Note: the PDK is modified. The flow below ran on IHP SG13G2 with a modified .lib file, in which the cells' delays, pin capacitances and power were randomly rescaled. The results are therefore not those of the original IHP SG13G2. The other PDK files (.lef, .gds, wire RC) are unchanged.

### src/rtl/mux_rr_n_pkg.sv
// Shared constants and helpers for the N-channel registered round-robin multiplexer.
package mux_pkg;

    localparam logic MODE_FIXED = 1'b0;
    localparam logic MODE_RR    = 1'b1;

    // Select width never collapses to zero, even for a 1- or 2-channel build.
    function automatic int clog2_min1(input int n);
        if (n <= 2) begin
            return 1;
        end else begin
            return $clog2(n);
        end
    endfunction

endpackage

### src/rtl/mux_rr_n_if.sv
// Producer-side and consumer-side handshake bundle of the multiplexer.
interface mux_rr_n_if
    import mux_pkg::*;
#(
    parameter int N = 4,
    parameter int W = 8
);
    localparam int SELW = clog2_min1(N);

    logic                mode;
    logic [SELW-1:0]     sel;
    logic [N-1:0]        in_valid;
    logic [N-1:0]        in_ready;
    logic [N*W-1:0]      in_data;
    logic                out_valid;
    logic                out_ready;
    logic [W-1:0]        out_data;
    logic [SELW-1:0]     out_ch;

    modport master (
        output mode, sel, in_valid, in_data, out_ready,
        input  in_ready, out_valid, out_data, out_ch
    );

    modport slave (
        input  mode, sel, in_valid, in_data, out_ready,
        output in_ready, out_valid, out_data, out_ch
    );

endinterface

### src/rtl/mux_rr_n_arbiter.sv
// Rotating-priority arbiter: the first requester at or after ptr (mod N) wins.
module rr_arbiter
    import mux_pkg::*;
#(
    parameter int N = 4,
    localparam int SELW = clog2_min1(N)
) (
    input  logic [N-1:0]    req,
    input  logic [SELW-1:0] ptr,
    input  logic            en,
    output logic [N-1:0]    gnt
);

    logic [SELW-1:0] idx_s;
    logic            hit_s;
    logic            found_s;

    // Walk the channels starting at ptr, wrapping at N rather than 2^SELW.
    always_comb begin
        gnt     = '0;
        found_s = 1'b0;
        idx_s   = '0;
        hit_s   = 1'b0;
        for (int k = 0; k < N; k++) begin
            idx_s        = SELW'((int'(ptr) + k) % N);
            hit_s        = en & ~found_s & req[idx_s];
            gnt[idx_s]   = gnt[idx_s] | hit_s;
            found_s      = found_s | hit_s;
        end
    end

endmodule

### src/rtl/mux_rr_n.sv
// N-channel, W-bit registered multiplexer with fixed-select or round-robin
// channel choice and valid/ready handshakes on every port.
module mux_rr_n
    import mux_pkg::*;
#(
    parameter int N = 4,
    parameter int W = 8
) (
    input  logic        clk,
    input  logic        rst_n,
    mux_rr_n_if.slave   bus
);

    localparam int SELW = clog2_min1(N);

    logic                load_s;
    logic                rr_en_s;
    logic [N-1:0]        fixed_gnt_s;
    logic [N-1:0]        rr_gnt_s;
    logic [N-1:0]        grant_s;
    logic                any_s;
    logic [W-1:0]        data_s;
    logic [SELW-1:0]     ch_s;

    logic                out_valid_r;
    logic [W-1:0]        out_data_r;
    logic [SELW-1:0]     out_ch_r;
    logic [SELW-1:0]     rr_ptr_r;

    // The register can take a word when empty or when its word leaves this cycle.
    assign load_s  = !out_valid_r || bus.out_ready;
    assign rr_en_s = load_s && (bus.mode == MODE_RR);

    rr_arbiter #(.N(N)) u_arb (
        .req (bus.in_valid),
        .ptr (rr_ptr_r),
        .en  (rr_en_s),
        .gnt (rr_gnt_s)
    );

    // Fixed-select grant; out-of-range sel grants nobody.
    always_comb begin
        fixed_gnt_s = '0;
        if (load_s && (bus.mode == MODE_FIXED) && (int'(bus.sel) < N)) begin
            fixed_gnt_s[bus.sel] = bus.in_valid[bus.sel];
        end else begin
            fixed_gnt_s = '0;
        end
    end

    // One-hot grant to data/channel selection by AND-OR.
    always_comb begin
        grant_s = (bus.mode == MODE_RR) ? rr_gnt_s : fixed_gnt_s;
        any_s   = |grant_s;
        data_s  = '0;
        ch_s    = '0;
        for (int i = 0; i < N; i++) begin
            data_s = data_s | (bus.in_data[i*W +: W] & {W{grant_s[i]}});
            ch_s   = ch_s   | (SELW'(i) & {SELW{grant_s[i]}});
        end
    end

    // Producers see no accept while reset is held.
    assign bus.in_ready = rst_n ? grant_s : {N{1'b0}};

    // Output register and round-robin pointer.
    always_ff @(posedge clk or negedge rst_n) begin
        if (!rst_n) begin
            out_valid_r <= 1'b0;
            out_data_r  <= '0;
            out_ch_r    <= '0;
            rr_ptr_r    <= '0;
        end else if (load_s) begin
            if (any_s) begin
                out_valid_r <= 1'b1;
                out_data_r  <= data_s;
                out_ch_r    <= ch_s;
                if (bus.mode == MODE_RR) begin
                    rr_ptr_r <= (ch_s == SELW'(N-1)) ? '0 : ch_s + SELW'(1);
                end else begin
                    rr_ptr_r <= rr_ptr_r;
                end
            end else begin
                out_valid_r <= 1'b0;
            end
        end else begin
            out_valid_r <= out_valid_r;
        end
    end

    assign bus.out_valid = out_valid_r;
    assign bus.out_data  = out_data_r;
    assign bus.out_ch    = out_ch_r;

endmodule

### src/flat_wrapper.sv
// flat-port wrapper written by rule: the top's interface ports become plain ports
module mux_rr_n_flat import mux_pkg::*;
#(
    parameter int N = 4,
    parameter int W = 8
)
  (clk, rst_n, bus_mode, bus_sel, bus_in_valid, bus_in_data, bus_out_ready, bus_in_ready, bus_out_valid, bus_out_data, bus_out_ch);
  mux_rr_n_if #(.N(N), .W(W)) bus_i ();
  input  logic clk;
  input  logic rst_n;
  input wire logic [$bits(bus_i.mode)-1:0] bus_mode;
  input wire logic [$bits(bus_i.sel)-1:0] bus_sel;
  input wire logic [$bits(bus_i.in_valid)-1:0] bus_in_valid;
  input wire logic [$bits(bus_i.in_data)-1:0] bus_in_data;
  input wire logic [$bits(bus_i.out_ready)-1:0] bus_out_ready;
  output wire logic [$bits(bus_i.in_ready)-1:0] bus_in_ready;
  output wire logic [$bits(bus_i.out_valid)-1:0] bus_out_valid;
  output wire logic [$bits(bus_i.out_data)-1:0] bus_out_data;
  output wire logic [$bits(bus_i.out_ch)-1:0] bus_out_ch;
  assign bus_i.mode = bus_mode;
  assign bus_i.sel = bus_sel;
  assign bus_i.in_valid = bus_in_valid;
  assign bus_i.in_data = bus_in_data;
  assign bus_i.out_ready = bus_out_ready;
  assign bus_in_ready = bus_i.in_ready;
  assign bus_out_valid = bus_i.out_valid;
  assign bus_out_data = bus_i.out_data;
  assign bus_out_ch = bus_i.out_ch;
  mux_rr_n #(.N(N), .W(W)) u_core (.clk(clk), .rst_n(rst_n), .bus(bus_i));
endmodule
### config.mk
export PLATFORM = ihp-sg13g2
export DESIGN_NAME = mux_rr_n_flat
export DESIGN_NICKNAME = d
export VERILOG_FILES = /design/src/rtl/mux_rr_n_pkg.sv /design/src/rtl/mux_rr_n_if.sv /design/src/rtl/mux_rr_n_arbiter.sv /design/src/rtl/mux_rr_n.sv /design/src/flat_wrapper.sv
export SDC_FILE = /design/constraint.sdc
export NUM_CORES = 1
export LEC_CHECK = 0
export BUFFER_PORTS_ARGS = -buffer_cell sg13g2_buf_1
export CORE_AREA = 25 25 88 91
export DETAILED_ROUTE_END_ITERATION = 10
export DIE_AREA = 0 0 113 116
export LIB_FILES = /design/modified/sg13g2_stdcell_typ_1p20V_25C.lib
export PLACE_DENSITY = 0.85
export SYNTH_ARGS = -nofsm -noshare
export SYNTH_HDL_FRONTEND = slang
export SYNTH_SLANG_ARGS = --single-unit
### constraint.sdc
create_clock -name clk -period 1.72 [get_ports clk]
set_input_delay 0.344 -clock clk [delete_from_list [all_inputs] [get_ports clk]]
set_output_delay 0.344 -clock clk [all_outputs]
set_load 0.01 [all_outputs]
### ihp-sg13g2_excerpts/config.mk
# Some lines of ihp-sg13g2/config.mk
# The design's config.mk overrides what is set with ?=.
export DONT_USE_CELLS += \
sg13g2_lgcp_1 \
sg13g2_sighold \
sg13g2_slgcp_1 \
sg13g2_dfrbp_2
export MIN_ROUTING_LAYER    ?= Metal2
export MAX_ROUTING_LAYER    ?= Metal5
### ihp-sg13g2_excerpts/tech.lef
# Some lines of ihp-sg13g2/lef/sg13g2_tech.lef
LAYER Metal2
  TYPE ROUTING ;
  DIRECTION VERTICAL ;
  PITCH 0.48 ;
  WIDTH 0.20 ;
END Metal2
LAYER Metal3
  TYPE ROUTING ;
  DIRECTION HORIZONTAL ;
  PITCH 0.42 ;
  WIDTH 0.20 ;
END Metal3
LAYER Metal4
  TYPE ROUTING ;
  DIRECTION VERTICAL ;
  PITCH 0.48 ;
  WIDTH 0.20 ;
END Metal4
LAYER Metal5
  TYPE ROUTING ;
  DIRECTION HORIZONTAL ;
  PITCH 0.42 ;
  WIDTH 0.20 ;
END Metal5
# Some lines of ihp-sg13g2/lef/sg13g2_stdcell.lef
SITE CoreSite
  CLASS CORE ;
  SIZE 0.48 BY 3.78 ;
END CoreSite
### ihp-sg13g2_excerpts/setRC.tcl
# Some lines of ihp-sg13g2/setRC.tcl
# Resistance in kohm and capacitance in pF, per um of wire. Final timing uses extracted values instead.
set_layer_rc -layer Metal2 -resistance 2.53519E-03 -capacitance 1.69121E-04
set_layer_rc -layer Metal3 -resistance 1.54329E-03 -capacitance 1.82832E-04
set_layer_rc -layer Metal4 -resistance 6.31424E-04 -capacitance 1.66454E-04
set_layer_rc -layer Metal5 -resistance 6.84051E-04 -capacitance 8.57431E-05
set_wire_rc -signal -resistance 2.07259E-03 -capacitance 1.73072E-04
set_wire_rc -clock -resistance 2.48603E-03 -capacitance 1.44812E-04
### ihp-sg13g2_excerpts/modified/cells.lib
/* modified .lib: these are not the original PDK's values */
/* Excerpt of the modified library that the flow read. It holds, for a selection of cell families,
   the type with the most total area after synthesis of the first run. It also covers part of the
   worst setup path after layout of the first run. Some of that path's arcs have their delay table,
   with only the index points near the path's slews and loads. Further tables are examples, with
   their first few index points only. Other cells, attributes and tables are omitted. */
/* /design/modified/sg13g2_stdcell_typ_1p20V_25C.lib (modified) */
library (sg13g2_stdcell_typ_1p20V_25C) {
  delay_model : table_lookup;
  capacitive_load_unit (1,pf);
  leakage_power_unit : "1pW";
  time_unit : "1ns";
  voltage_unit : "1V";
  input_threshold_pct_fall : 50;
  input_threshold_pct_rise : 50;
  nom_voltage : 1.2;
  output_threshold_pct_fall : 50;
  output_threshold_pct_rise : 50;
  slew_lower_threshold_pct_fall : 20;
  slew_lower_threshold_pct_rise : 20;
  slew_upper_threshold_pct_fall : 80;
  slew_upper_threshold_pct_rise : 80;
  power_lut_template (POWER_7x7ds1) {
    variable_1 : input_transition_time;
    variable_2 : total_output_net_capacitance;
  }
  lu_table_template (TIMING_DELAY_7x7ds1) {
    variable_1 : input_net_transition;
    variable_2 : total_output_net_capacitance;
  }
  power_lut_template (passive_POWER_7x1ds1) {
    variable_1 : input_transition_time;
  }
  cell (sg13g2_a221oi_1) {
    area : 14.5152;
    cell_leakage_power : 112.078;
    pin (Y) {
      direction : "output";
      function : "!((A1*A2)+(B1*B2)+C1)";
      timing () {
        related_pin : "A1";
        timing_sense : negative_unate;
        timing_type : combinational;
        cell_rise (TIMING_DELAY_7x7ds1) {
          index_1 ("0.0186, 0.0966");
          index_2 ("0.001, 0.0234, 0.039");
          values ( \
            "0.0662098, 0.190557, 0.275851", \
            "0.0837849, 0.209436, 0.294942" \
          );
        }
      }
      internal_power () {
        related_pin : "C1";
        rise_power (POWER_7x7ds1) {
          index_1 ("0.0186, 0.0966");
          index_2 ("0.001, 0.0234, 0.039");
          values ( \
            "0.00386995, 0.00419442, 0.0041955", \
            "0.00372116, 0.00394626, 0.00398217" \
          );
        }
      }
    }
    pin (A1) {
      direction : "input";
      capacitance : 0.00305555;
      rise_capacitance : 0.00302949;
      fall_capacitance : 0.00308161;
    }
    pin (A2) {
      direction : "input";
      capacitance : 0.00309254;
      rise_capacitance : 0.00314228;
      fall_capacitance : 0.00304282;
    }
    pin (B1) {
      direction : "input";
      capacitance : 0.00301227;
      rise_capacitance : 0.0030037;
      fall_capacitance : 0.00302084;
    }
    pin (B2) {
      direction : "input";
      capacitance : 0.00311121;
      rise_capacitance : 0.00317781;
      fall_capacitance : 0.00304462;
    }
    pin (C1) {
      direction : "input";
      capacitance : 0.00294158;
      rise_capacitance : 0.00302137;
      fall_capacitance : 0.00286178;
    }
  }
  cell (sg13g2_and2_1) {
    area : 9.072;
    cell_leakage_power : 132.106;
    pin (X) {
      direction : "output";
      function : "(A*B)";
      timing () {
        related_pin : "A";
        timing_sense : positive_unate;
        timing_type : combinational;
        cell_rise (TIMING_DELAY_7x7ds1) {
          index_1 ("0.0186, 0.0966, 0.174");
          index_2 ("0.001, 0.0234");
          values ( \
            "0.0497231, 0.101311", \
            "0.0738654, 0.126184", \
            "0.0897082, 0.142646" \
          );
        }
      }
    }
    pin (A) {
      direction : "input";
      capacitance : 0.00294937;
      rise_capacitance : 0.00295147;
      fall_capacitance : 0.00294726;
    }
    pin (B) {
      direction : "input";
      capacitance : 0.0029419;
      rise_capacitance : 0.00300382;
      fall_capacitance : 0.00287998;
    }
  }
  cell (sg13g2_buf_1) {
    area : 7.2576;
    cell_leakage_power : 68.3965;
    pin (X) {
      direction : "output";
      function : "A";
      timing () {
        related_pin : "A";
        timing_sense : positive_unate;
        timing_type : combinational;
        cell_rise (TIMING_DELAY_7x7ds1) {
          index_1 ("0.0186, 0.0966, 0.174");
          index_2 ("0.001, 0.0234, 0.039");
          values ( \
            "0.0337966, 0.0784142, 0.108046", \
            "0.0564225, 0.101475, 0.131155", \
            "0.0705758, 0.11613, 0.145753" \
          );
        }
      }
    }
    pin (A) {
      direction : "input";
      capacitance : 0.00289714;
      rise_capacitance : 0.00293469;
      fall_capacitance : 0.00285958;
    }
  }
  cell (sg13g2_buf_2) {
    area : 9.072;
    pin (X) {
      direction : "output";
      function : "A";
      timing () {
        related_pin : "A";
        timing_sense : positive_unate;
        timing_type : combinational;
        cell_rise (TIMING_DELAY_7x7ds1) {
          index_1 ("0.0966, 0.174");
          index_2 ("0.001, 0.0468");
          values ( \
            "0.0635857, 0.112012", \
            "0.0800584, 0.129492" \
          );
        }
      }
    }
    pin (A) {
      direction : "input";
      capacitance : 0.00335265;
      rise_capacitance : 0.00340864;
      fall_capacitance : 0.00329667;
    }
  }
  cell (sg13g2_dfrbpq_1) {
    area : 48.9888;
    cell_leakage_power : 372.677;
    pin (Q) {
      direction : "output";
      function : "IQ";
      timing () {
        related_pin : "CLK";
        timing_sense : non_unate;
        timing_type : rising_edge;
        cell_rise (TIMING_DELAY_7x7ds1) {
          index_1 ("0.0186, 0.0966");
          index_2 ("0.001, 0.0234");
          values ( \
            "0.110982, 0.157305", \
            "0.137657, 0.184388" \
          );
        }
      }
    }
    pin (CLK) {
      direction : "input";
      capacitance : 0.00401604;
      rise_capacitance : 0.00430556;
      fall_capacitance : 0.00367826;
      internal_power () {
        rise_power (passive_POWER_7x1ds1) {
          index_1 ("0.0186, 0.0966, 0.174");
          values ( \
            "0.00961072, 0.00927463, 0.0092976" \
          );
        }
      }
    }
    pin (D) {
      direction : "input";
      capacitance : 0.00205845;
      rise_capacitance : 0.00204382;
      fall_capacitance : 0.00207309;
    }
    pin (RESET_B) {
      direction : "input";
      capacitance : 0.00737566;
      rise_capacitance : 0.00739006;
      fall_capacitance : 0.00736365;
    }
    ff (IQ,IQN) {
      clear : "RESET_B'";
      clocked_on : "CLK";
      next_state : "D";
    }
  }
  cell (sg13g2_inv_1) {
    area : 5.4432;
    cell_leakage_power : 48.5125;
    pin (Y) {
      direction : "output";
      function : "!(A)";
      timing () {
        related_pin : "A";
        timing_sense : negative_unate;
        timing_type : combinational;
        cell_rise (TIMING_DELAY_7x7ds1) {
          index_1 ("0.0186, 0.0966, 0.174");
          index_2 ("0.001, 0.0234, 0.039");
          values ( \
            "0.0220042, 0.0908397, 0.137107", \
            "0.0426217, 0.136296, 0.184406", \
            "0.0529215, 0.172302, 0.226024" \
          );
        }
      }
    }
    pin (A) {
      direction : "input";
      capacitance : 0.00312552;
      rise_capacitance : 0.00318193;
      fall_capacitance : 0.00306912;
    }
  }
  cell (sg13g2_nand2_1) {
    area : 7.2576;
    cell_leakage_power : 43.8726;
    pin (Y) {
      direction : "output";
      function : "!(A*B)";
    }
    pin (A) {
      direction : "input";
      capacitance : 0.00441547;
      rise_capacitance : 0.00447929;
      fall_capacitance : 0.00435166;
    }
    pin (B) {
      direction : "input";
      capacitance : 0.00455652;
      rise_capacitance : 0.00473693;
      fall_capacitance : 0.00437611;
    }
  }
  cell (sg13g2_nand3_1) {
    area : 9.072;
    pin (Y) {
      direction : "output";
      function : "!(A*B*C)";
      timing () {
        related_pin : "A";
        timing_sense : negative_unate;
        timing_type : combinational;
        cell_fall (TIMING_DELAY_7x7ds1) {
          index_1 ("0.0186, 0.0966, 0.174");
          index_2 ("0.001, 0.0234");
          values ( \
            "0.0408545, 0.167626", \
            "0.0645612, 0.201885", \
            "0.0796389, 0.234666" \
          );
        }
      }
    }
    pin (A) {
      direction : "input";
      capacitance : 0.00440605;
      rise_capacitance : 0.00446108;
      fall_capacitance : 0.00435101;
    }
    pin (B) {
      direction : "input";
      capacitance : 0.00460452;
      rise_capacitance : 0.00476581;
      fall_capacitance : 0.00444323;
    }
    pin (C) {
      direction : "input";
      capacitance : 0.00455813;
      rise_capacitance : 0.00474338;
      fall_capacitance : 0.00437288;
    }
  }
  cell (sg13g2_nor2_1) {
    area : 7.2576;
    pin (Y) {
      direction : "output";
      function : "!(A+B)";
      timing () {
        related_pin : "A";
        timing_sense : negative_unate;
        timing_type : combinational;
        cell_fall (TIMING_DELAY_7x7ds1) {
          index_1 ("0.174, 0.3294");
          index_2 ("0.001, 0.0234");
          values ( \
            "0.0572011, 0.136435", \
            "0.0745541, 0.182363" \
          );
        }
      }
      timing () {
        related_pin : "B";
        timing_sense : negative_unate;
        timing_type : combinational;
        cell_rise (TIMING_DELAY_7x7ds1) {
          index_1 ("0.0186, 0.0966, 0.174");
          index_2 ("0.001, 0.0234, 0.039");
          values ( \
            "0.0304816, 0.14438, 0.22186", \
            "0.0501537, 0.174742, 0.252308", \
            "0.0607798, 0.203346, 0.282019" \
          );
        }
      }
    }
    pin (A) {
      direction : "input";
      capacitance : 0.00349678;
      rise_capacitance : 0.00346401;
      fall_capacitance : 0.00352956;
    }
    pin (B) {
      direction : "input";
      capacitance : 0.00335692;
      rise_capacitance : 0.00344169;
      fall_capacitance : 0.00327214;
    }
  }
  cell (sg13g2_nor2b_1) {
    area : 9.072;
    cell_leakage_power : 67.7342;
    pin (Y) {
      direction : "output";
      function : "!(A+!B_N)";
    }
    pin (A) {
      direction : "input";
      capacitance : 0.003362;
      rise_capacitance : 0.00344699;
      fall_capacitance : 0.00327702;
    }
    pin (B_N) {
      direction : "input";
      capacitance : 0.00260582;
      rise_capacitance : 0.00264055;
      fall_capacitance : 0.0025711;
    }
  }
  cell (sg13g2_o21ai_1) {
    area : 9.072;
    cell_leakage_power : 70.9184;
    pin (Y) {
      direction : "output";
      function : "!((A1+A2)*B1)";
      timing () {
        related_pin : "A2";
        timing_sense : negative_unate;
        timing_type : combinational;
        cell_rise (TIMING_DELAY_7x7ds1) {
          index_1 ("0.0186, 0.0966");
          index_2 ("0.0234, 0.039");
          values ( \
            "0.220691, 0.330211", \
            "0.257032, 0.36691" \
          );
        }
      }
      internal_power () {
        related_pin : "B1";
        rise_power (POWER_7x7ds1) {
          index_1 ("0.0186, 0.0966");
          index_2 ("0.001, 0.0234, 0.039");
          values ( \
            "0.00170888, 0.00222709, 0.0022194", \
            "0.00155412, 0.00198893, 0.00202825" \
          );
        }
      }
    }
    pin (A1) {
      direction : "input";
      capacitance : 0.00370871;
      rise_capacitance : 0.0038106;
      fall_capacitance : 0.00360681;
    }
    pin (A2) {
      direction : "input";
      capacitance : 0.00367466;
      rise_capacitance : 0.00388029;
      fall_capacitance : 0.00346903;
    }
    pin (B1) {
      direction : "input";
      capacitance : 0.00353059;
      rise_capacitance : 0.00362958;
      fall_capacitance : 0.0034316;
    }
  }
  cell (sg13g2_or4_1) {
    area : 14.5152;
    cell_leakage_power : 98.0461;
    pin (X) {
      direction : "output";
      function : "(A+B+C+D)";
      timing () {
        related_pin : "A";
        timing_sense : positive_unate;
        timing_type : combinational;
        cell_rise (TIMING_DELAY_7x7ds1) {
          index_1 ("0.0186, 0.0966, 0.174");
          index_2 ("0.001, 0.0234");
          values ( \
            "0.0439075, 0.0891742", \
            "0.0719095, 0.117077", \
            "0.0912594, 0.137229" \
          );
        }
      }
    }
    pin (A) {
      direction : "input";
      capacitance : 0.00287251;
      rise_capacitance : 0.00288713;
      fall_capacitance : 0.00285789;
    }
    pin (B) {
      direction : "input";
      capacitance : 0.00277184;
      rise_capacitance : 0.0028108;
      fall_capacitance : 0.00273289;
    }
    pin (C) {
      direction : "input";
      capacitance : 0.00273547;
      rise_capacitance : 0.00279206;
      fall_capacitance : 0.0026789;
    }
    pin (D) {
      direction : "input";
      capacitance : 0.00264434;
      rise_capacitance : 0.00276009;
      fall_capacitance : 0.00252859;
    }
  }
}
The following results are with the modified .lib, not the original.
* The excerpt's cells in the synthesized netlist of the first run
Cells by type:
- dfrbpq_1 | number 13, area of all instances 636.9 µm²
- a221oi_1 | number 18, area of all instances 261.3 µm²
- o21ai_1 | number 17, area of all instances 154.2 µm²
- and2_1 | number 12, area of all instances 108.9 µm²
- inv_1 | number 16, area of all instances 87.1 µm²
- buf_1 | number 8, area of all instances 58.1 µm²
- nor2b_1 | number 6, area of all instances 54.4 µm²
- nand2_1 | number 7, area of all instances 50.8 µm²
- or4_1 | number 3, area of all instances 43.5 µm²
- nor2_1 | number 5, area of all instances 36.3 µm²
- nand3_1 | number 2, area of all instances 18.1 µm²
- types not in the excerpt (15) | number 45, area of all instances 502.5 µm²
- all cells | number 152, area of all instances 2012.1 µm²

* Cell delays on the worst setup path of the routed design of the first run
Loads are pin plus wire capacitance. Wire resistance can move a delay away from a plain table lookup.
Launch: path kind input-to-output, arrival at the input port 0.3440 ns
Arcs:
- buf_1 | arc A -> X, transitions rise -> rise, input wire delay 0.0001 ns, input slew 0.0001 ns, fanout 7, load 0.0363 pF, arc delay 0.0971 ns
- buf_2 | arc A -> X, transitions rise -> rise, input wire delay 0.0006 ns, input slew 0.1042 ns, fanout 7, load 0.0362 pF, arc delay 0.1023 ns
- nand3_1 | arc A -> Y, transitions rise -> fall, input wire delay 0.0001 ns, input slew 0.0570 ns, fanout 1, load 0.0045 pF, arc delay 0.0734 ns
- o21ai_1 | arc A2 -> Y, transitions fall -> rise, input wire delay 0.0000 ns, input slew 0.0635 ns, fanout 4, load 0.0264 pF, arc delay 0.2623 ns
- nor2_1 | arc A -> Y, transitions rise -> fall, input wire delay 0.0002 ns, input slew 0.2895 ns, fanout 1, load 0.0045 pF, arc delay 0.0857 ns
- nor2_1 | arc B -> Y, transitions fall -> rise, input wire delay 0.0000 ns, input slew 0.0592 ns, fanout 1, load 0.0042 pF, arc delay 0.0580 ns
- buf_1 | arc A -> X, transitions rise -> rise, input wire delay 0.0000 ns, input slew 0.0509 ns, fanout 1, load 0.0163 pF, arc delay 0.0735 ns
At the end point: arrival time 1.0977 ns, data required time 1.3760 ns, setup slack 0.2783 ns

The following results are with the modified .lib, not the original.
==> results of run 1 <==
synth_stat cells:
library cell	instances
nand2_2	1
nand3_1	2
a221oi_1	18
and2_1	12
nor3_2	1
inv_1	16
nor3_1	3
nor2b_1	6
a22oi_1	3
nand2_1	7
a21oi_1	12
buf_8	1
or3_1	2
nor2_1	5
nor4_1	4
buf_4	1
or2_1	1
and4_1	2
nand2b_2	1
buf_1	8
o21ai_1	17
nand2b_1	5
dfrbpq_1	13
a21o_1	5
or4_1	3
nand3b_1	3
power by group:
part           internal [mW]  switching (mW)
clock                 0.0629          0.0875
combinational          0.286           0.385
sequential             0.538          0.0618
kinds of logic after synthesis:
family                 synth area share
DFF                               0.317
buffers and inverters            0.0911
AOI/OAI and AO/OA                 0.308
and+or+nand+nor                   0.284
per-layer routing:
metal,global-route usage,vias to the layer above
Metal1,-,700
Metal2,0.167,669
Metal3,0.0927,68
Metal4,0,0
Metal5,0,-
cell usage in the layout, fill, tap and decap left out:
cell / instances
buf_1: 71
a221oi_1: 18
o21ai_1: 17
inv_1: 16
dfrbpq_1: 13
and2_1: 12
a21oi_1: 12
nand2_1: 7
nor2b_1: 6
a21o_1: 5
nand2b_1: 5
nor2_1: 5
nor4_1: 4
buf_2: 4
or4_1: 3
nand3b_1: 3
a22oi_1: 3
nor3_1: 3
nand3_1: 2
or3_1: 2
and4_1: 2
or2_1: 1
nand2b_2: 1
nor3_2: 1
nand2_2: 1
buf_4: 1
worst max path at each step:
stage | startpoint | end | slack [ps]
CTS | bus_mode | bus_in_ready[0] | 300
floorplan | bus_out_ready | bus_in_ready[1] | 400
global route | bus_in_valid[1] | bus_in_ready[0] | 180
global placement | bus_out_ready | bus_in_ready[1] | 310
finish | bus_mode | bus_in_ready[1] | 280
detailed placement | bus_in_valid[2] | u_core.bus.out_data[2] | 240
sequential cells by signal, summed over array words and instances (netlist names):
register and count:
u_core.rr_ptr_r 2, u_core.bus.out_ch 2, u_core.bus.out_data 8, u_core.bus.out_valid 1
area by class of cell:
type | instances | area [um2] | area share
repair buffers | 72 | 524 | 0.211
clock buffers | 4 | 41.7 | 0.0168
flip-flops and latches | 13 | 637 | 0.257
inverters | 16 | 87.1 | 0.0351
multi-input cells | 113 | 1190 | 0.480
stage by stage:
stage / worst slack, ps / total power [mW]
finish: 278 / 1.42
global route: 181 / 1.52
CTS: 302 / 1.42
detailed placement: 242 / 1.28
global placement: 312 / 1.25
floorplan: 398 / 1.06
worst register-to-register path: cells and delay by family (launching register included):
family,cells,stage delay (ps)
DFF,1,170
and+or+nand+nor,4,670
buffers and inverters,2,200
AOI/OAI and AO/OA,2,210
==> flow_metrics.tcl, run 1 <==
set metrics [dict create \
    grt_pass1_wl_mm 9.37 \
    metal4WireLength_um 316 \
    clock_sinks 13 \
    finalSetupViolCount 0 \
    io_buffers 56 \
    ir_worst_vdd_mv 6.50 \
    path_buf_inv 3 \
    grt_pass1_vias 1383 \
    worstReg2RegEnd "u_core.bus.out_data[2]" \
    slew_violations 0 \
    cp_data_arrival_time_ps 1100 \
    path_max_fanout 7 \
    placed_area_um2 2440 \
    setup_tns_ps 0 \
    path_cells "buf_1 > buf_2 > nand3_1 > o21ai_1 > nor2_1 > nor2_1 > buf_1" \
    min-delay-start "u_core.bus.out_data[4]" \
    core_area_um2 4010 \
    postCtsSetupBuffers 0 \
    timing.hold.ws_ps 224 \
    insertedDiodeCount 0 \
    timing.final.crit_share 0.838 \
    routed_wl_mm 6.01 \
    seq_area_frac_synth 0.317 \
    drv_fanout 0 \
    metal2_length_mm 3.17 \
    synth_seq_cells 13 \
    ctsResizeCount 0 \
    worst_pin_slew_ps 289 \
    postCtsHoldBufs 0 \
    crit_slowest_cell "o21ai_1" \
    hp-class "flop to flop" \
    cp.required_ps 1380 \
    place_congestion 0.554 \
    highest_layer "Metal4" \
    cts-root-buf "buf_2" \
    grtUsageTotal 0.0632 \
    grt_max_degree 9 \
    vias_per_cell 6.59 \
    syn-cell-area_um2 2010 \
    layoutNonFillerInstCount 218 \
    slowest_delay_ps 260 \
    r2r_start "u_core.rr_ptr_r[0]" \
    p_leak_nw 68.7 \
    utilization 0.619 \
    drt_iter0_drc 164 \
    ys_top_cells_by_area "dfrbpq_1 32%, a221oi_1 13%, o21ai_1 7.7%" \
    netlist_instances 152 \
    ant_nets 0 \
    area_growth_pct 23.4 \
    final_net_count 261 \
    path_class "primary input to primary output" \
    clk_pin_slew_ps 70 \
    period_needed_ps 1440 \
    cp-end-kind "primary output" \
    die_x_um 113 \
    drc 0 \
    start_kind "primary input" \
    syn_area_per_cell_um2 13.2 \
    yosysTopAreaCell "dfrbpq_1" \
    syn_nets 194 \
    cts_tree "done" \
    fin_skew_ps 2.15 \
    wl_metal3_mm 2.52 \
    yosys_warnings 1 \
    max_slew_margin 0.885 \
    dp.cells 214 \
    cts.path.max_buffers 2 \
    fill_cells 241 \
    final_layout_size_suffix_gt1_frac 0.0367 \
    vias 1437 \
    die_height_um 116 \
    whs_path_depth 2 \
    crit_family "buffers and inverters" \
    synth_top_area_frac 0.317 \
    ioPinCount 57 \
    reg2regPathDepth 8 \
    whs_endpoint "u_core.bus.out_data[4]" \
    dr.pass1.iters 4 \
    dieArea_um2 13100 \
    ys_types 26 \
    tap_cells 0 \
    clkLatencyLatePin_ps 130 \
    cap_viol_max_count 0 \
    antenna_found_initial 0 \
    design_area_um2 2480 \
    start_util 0.502 \
    outcome "finished, final reports clean" \
    rows 17 \
    htree_num_levels 1 \
    power_density_nw_per_um2 572 \
    max_freq_mhz 694 \
    cts_buffers 3 \
    wl_per_cell_um 27.5 \
    finalHoldViolCount 0 \
    path_depth 7 \
    grt_overflow 0 \
    r2r_setup_slack_ps 390 \
    hpwl_mm 5.19 \
    grt_setup_unrepaired "false" \
]
Power figures use the tool's default switching activity.
==> inputs of run 2 (changes only) <==
--- a/config.mk
+++ b/config.mk
@@ -6,11 +6,11 @@
 export NUM_CORES = 1
 export LEC_CHECK = 0
 export BUFFER_PORTS_ARGS = -buffer_cell sg13g2_buf_1
-export CORE_AREA = 25 25 88 91
+export CORE_MARGIN = 25
+export CORE_UTILIZATION = 49
 export DETAILED_ROUTE_END_ITERATION = 10
-export DIE_AREA = 0 0 113 116
 export LIB_FILES = /design/modified/sg13g2_stdcell_typ_1p20V_25C.lib
-export PLACE_DENSITY = 0.85
+export PLACE_DENSITY = 0.81
 export SYNTH_ARGS = -nofsm -noshare
 export SYNTH_HDL_FRONTEND = slang
 export SYNTH_SLANG_ARGS = --single-unit
==> constraint.sdc (replaced) <==
create_clock -name clk -period 1.44 [get_ports clk]
set_input_delay 0.288 -clock clk [delete_from_list [all_inputs] [get_ports clk]]
set_output_delay 0.288 -clock clk [all_outputs]
set_load 0.01 [all_outputs]
The following results are with the modified .lib, not the original.
==> flow_metrics.tcl, run 2 (same netlist as run 1, synthesis figures left out) <==
set metrics [dict create \
    outcome "finished, final reports clean" \
    start_util 0.525 \
    grtUsageTotal 0.0649 \
    wl_per_cell_um 26.8 \
    tap_cells 0 \
    vias_per_cell 6.34 \
    slowest_delay_ps 220 \
    grt_overflow 0 \
    switchingPower_mw 0.624 \
    layout_commonest_cell "buf_1" \
    cp.required_ps 1150 \
    place_congestion 0.574 \
    pwr-share-seq 0.429 \
    clock_sinks 13 \
    hpwl_mm 5.11 \
    ir_worst_vdd_mv 4.14 \
    p_int_mw 1.07 \
    cts-root-buf "buf_2" \
    layoutNonFillerInstCount 220 \
    path_cells "buf_1 > nand3b_1 > o21ai_1 > a221oi_1 > or3_1 > a21oi_1 > buf_1" \
    io_buffers 56 \
    timing.hold.ws_ps 216 \
    dp.cells 216 \
    path_buf_inv 2 \
    max_freq_mhz 757 \
    period_needed_ps 1320 \
    finalSetupViolCount 0 \
    cts_buffers 3 \
    vias 1394 \
    mostFrequentLayoutCells "73 x buf_1, 18 x a221oi_1, 17 x o21ai_1" \
    path_class "primary input to primary output" \
    fill_cells 196 \
    routed_wl_mm 5.90 \
    hp-class "flop to flop" \
    largest_register_ff_count 8 \
    drv_fanout 0 \
    drc 0 \
    htree_num_levels 1 \
    clk_pin_slew_ps 60 \
    start_kind "primary input" \
    finalHoldViolCount 0 \
    cp-end-kind "primary output" \
    antenna_found_initial 0 \
    grt_pass1_wl_mm 9.27 \
    max_slew_margin 0.906 \
    drt_iter0_drc 118 \
    cts_tree "done" \
    clkLatencyLatePin_ps 130 \
    metal2_length_mm 3.21 \
    insertedDiodeCount 0 \
    die_x_um 114 \
    crit_slowest_cell "a221oi_1" \
    p_leak_nw 63.7 \
    setup_tns_ps 0 \
    ioPinCount 57 \
    rows 16 \
    area_growth_pct 24.4 \
    fin_skew_ps 6.10 \
    die_height_um 114 \
    core_area_um2 3830 \
    timing.final.crit_share 0.917 \
    dieArea_um2 13000 \
    cp_common_cell "buf_1" \
    cap_viol_max_count 0 \
    path_max_fanout 7 \
    crit_family "compound AO/OA/AOI/OAI gates" \
    wl_metal3_mm 2.51 \
    combPwrFrac 0.470 \
    grt_pass1_vias 1451 \
    postCtsSetupBuffers 0 \
    cp_data_arrival_time_ps 1030 \
    final_net_count 263 \
    worst_pin_slew_ps 235 \
    switching_share 0.369 \
    metal4WireLength_um 183 \
    clkPwrFrac 0.101 \
    dr.pass1.iters 4 \
    grt_setup_unrepaired "false" \
    ant_nets 0 \
    cts.path.max_buffers 2 \
    final_layout_size_suffix_gt1_frac 0.0409 \
    slew_violations 0 \
    grt_max_degree 9 \
    power_density_nw_per_um2 675 \
]
-- run 2: cell count changes in the layout (fill, tap and decap cells not counted), sizes merged --
cell | before | now
buf | 76 | 78
-- run 2: worst paths after layout --
| kind | start | end | slack [ps] | cells past startpoint |
|---|---|---|---|---|
| setup / recovery | bus_in_valid[1] | bus_in_ready[2] | 120 | 7 |
| hold / removal | u_core.bus.out_ch[0] | u_core.bus.out_ch[0] | 220 | 1 |
| setup reg to reg | u_core.rr_ptr_r[0] | u_core.bus.out_data[2] | 200 | 8 |
| hold reg to reg | u_core.bus.out_ch[0] | u_core.bus.out_ch[0] | 220 | 1 |
| max in group asynchronous | rst_n | u_core.bus.out_data[4] | 880 | 2 |
| min in group asynchronous | rst_n | u_core.bus.out_data[3] | 340 | 1 |
-- run 2: what timing repair did --
action / 4_1_cts / 5_1_grt
resized for setup: 0 / 1
hold buffers: 0 / 0
setup endpoints to repair: 0 / 1
-- run 2: through the flow --
stage | setup slack [ps] | utilization | cell area, um2 | power [mW]
floorplan | 230 | - | 2010 | 1.27
global placement | 149 | 0.641 | 2450 | 1.51
detailed placement | 66.5 | 0.641 | 2450 | 1.52
CTS | 123 | 0.652 | 2500 | 1.70
global route | 42.9 | 0.653 | 2500 | 1.82
finish | 119 | 0.653 | 2500 | 1.69
-- run 2: cell type report --
class | instances | area [um2] | share of cell area
Multi-Input combinational cell | 113 | 1200 | 0.479
Sequential cell | 13 | 637 | 0.254
Timing Repair Buffer | 74 | 539 | 0.215
Inverter | 16 | 87.1 | 0.0348
Clock buffer | 4 | 41.7 | 0.0167
-- run 2: power groups by stage --
| stage | clock, mW | combinational (mW) | sequential [mW] |
|---|---|---|---|
| final | 0.170 | 0.795 | 0.724 |
| after CTS | 0.174 | 0.797 | 0.726 |
| after global placement | 0 | 0.778 | 0.730 |
| after detailed placement | 0 | 0.791 | 0.733 |
| after global routing | 0.188 | 0.889 | 0.742 |
| after floorplan | 0 | 0.519 | 0.751 |
-- run 2: layer usage --
layer / global-route usage / up-vias / part of all wire
Metal1: - / 704 / -
Metal3: 0.100 / 59 / 0.42
Metal2: 0.167 / 631 / 0.54
Metal5: 0 / - / 0
Metal4: 0 / 0 / 0.031
==> inputs of run 3 (changes only) <==
--- a/config.mk
+++ b/config.mk
@@ -7,10 +7,11 @@
 export LEC_CHECK = 0
 export BUFFER_PORTS_ARGS = -buffer_cell sg13g2_buf_1
 export CORE_MARGIN = 25
-export CORE_UTILIZATION = 49
+export CORE_UTILIZATION = 50
+export CTS_BUF_LIST = sg13g2_buf_4
 export DETAILED_ROUTE_END_ITERATION = 10
 export LIB_FILES = /design/modified/sg13g2_stdcell_typ_1p20V_25C.lib
-export PLACE_DENSITY = 0.81
+export PLACE_DENSITY = 0.83
 export SYNTH_ARGS = -nofsm -noshare
 export SYNTH_HDL_FRONTEND = slang
 export SYNTH_SLANG_ARGS = --single-unit
The following results are with the modified .lib, not the original.
==> flow_metrics.tcl, run 3 (same netlist as run 1, synthesis figures left out) <==
set metrics [dict create \
    outcome "finished, final reports clean" \
    cp-end-kind "primary output" \
    grtUsageTotal 0.0606 \
    mostFrequentLayoutCells "72 x buf_1, 18 x a221oi_1, 17 x o21ai_1" \
    start_kind "primary input" \
    r2r_setup_slack_ps 220 \
    cp.required_ps 1150 \
    vias 1408 \
    grt_overflow 0 \
    area_growth_pct 24.5 \
    dp.cells 215 \
    r2r_start "u_core.rr_ptr_r[0]" \
    whs_path_depth 1 \
    worst_pin_slew_ps 259 \
    path_class "primary input to primary output" \
    pre_cts_slack_ps 67.8 \
    core_area_um2 3800 \
    die_height_um 113 \
    ant_nets 0 \
    hpwl_mm 4.97 \
    layoutNonFillerInstCount 219 \
    crit_family "simple AND/OR/NAND/NOR gates" \
    power_density_nw_per_um2 689 \
    utilization 0.659 \
    max_slew_margin 0.897 \
    grt_max_degree 9 \
    timing.final.crit_share 0.941 \
    grt_setup_unrepaired "false" \
    tap_cells 0 \
    clk_pin_slew_ps 30 \
    clock_sinks 13 \
    largest_register_ff_count 8 \
    cts_buffers 3 \
    ctsResizeCount 0 \
    finalSetupViolCount 0 \
    layout_commonest_cell "buf_1" \
    reg2regPathDepth 8 \
    max_freq_mhz 738 \
    cp_data_arrival_time_ps 1070 \
    final_net_count 262 \
    postCtsSetupBuffers 0 \
    path_max_fanout 7 \
    slew_violations 0 \
    fill_cells 211 \
    cts-root-buf "buf_4" \
    finalHoldViolCount 0 \
    die_x_um 113 \
    wl_per_cell_um 25.9 \
    antenna_found_initial 0 \
    cts.path.max_buffers 2 \
    place_congestion 0.545 \
    slowest_delay_ps 130 \
    path_cells "buf_1 > nand2b_1 > o21ai_1 > a221oi_1 > nor3_1 > nor2_1 > nor2_1 > buf_1" \
    htree_num_levels 1 \
    hp-class "flop to flop" \
    fin_ws_ps 84.6 \
    cts_tree "done" \
    drt_iter0_drc 139 \
    clkLatencyLatePin_ps 120 \
    grt_pass1_wl_mm 8.57 \
    final_layout_size_suffix_gt1_frac 0.0365 \
    insertedDiodeCount 0 \
    whs_endpoint "u_core.bus.out_ch[0]" \
    dr.pass1.iters 4 \
    grt_pass1_vias 1383 \
    postCtsHoldBufs 0 \
    ioPinCount 57 \
    fin_skew_ps 5.31 \
    setup_tns_ps 0 \
    min-delay-start "u_core.bus.out_ch[0]" \
    rows 16 \
    drc 0 \
    start_util 0.529 \
    cap_viol_max_count 0 \
    crit_slowest_cell "o21ai_1" \
    routed_wl_mm 5.68 \
    drv_fanout 0 \
    ir_worst_vdd_mv 7.69 \
    path_buf_inv 2 \
    worstReg2RegEnd "u_core.bus.out_data[1]" \
    vias_per_cell 6.43 \
    p_leak_nw 60.5 \
    period_needed_ps 1360 \
    dieArea_um2 12900 \
    io_buffers 56 \
]
## run 3: per-stage QoR
stage          hold slack (ps)  power [mW]  cell area [um2]
3_5_place_dp               204        1.52             2450
4_1_cts                    211        1.74             2510
2_1_floorplan              212        1.27             2010
5_1_grt                    222        1.85             2510
3_3_place_gp               203        1.50             2450
6_report                   209        1.73             2510
## run 3: where the power goes
| part | internal, mW | switching (mW) |
|---|---|---|
| Combinational | 0.346 | 0.446 |
| Sequential | 0.647 | 0.0781 |
| Clock | 0.114 | 0.0962 |
## run 3: worst max path at each step
stage,end,slack [ps],from,cells after the start
CTS,bus_in_ready[1],100,bus_in_valid[1],8
finish,bus_in_ready[1],80,bus_in_valid[1],8
detailed placement,u_core.bus.out_data[1],70,bus_in_valid[1],8
floorplan,bus_in_ready[1],230,bus_out_ready,6
global placement,bus_in_ready[1],150,bus_in_valid[1],8
global route,bus_in_ready[1],3,bus_in_valid[1],8
## run 3: final cells by class
class | count | area (um2) | share of cell area
Inverter | 16 | 87.1 | 0.0348
Timing Repair Buffer | 73 | 532 | 0.212
Clock buffer | 4 | 58.1 | 0.0232
Sequential cell | 13 | 637 | 0.254
Multi-Input combinational cell | 113 | 1190 | 0.476
## run 3: routing by layer
layer   up-vias  part of all wire  GRT usage  wire (um)
Metal1      704                 -          -          -
Metal2      634              0.53      0.157       3020
Metal3       70              0.42     0.0920       2380
Metal4        0             0.050    0.00188        286
Metal5        -                 0          0          0
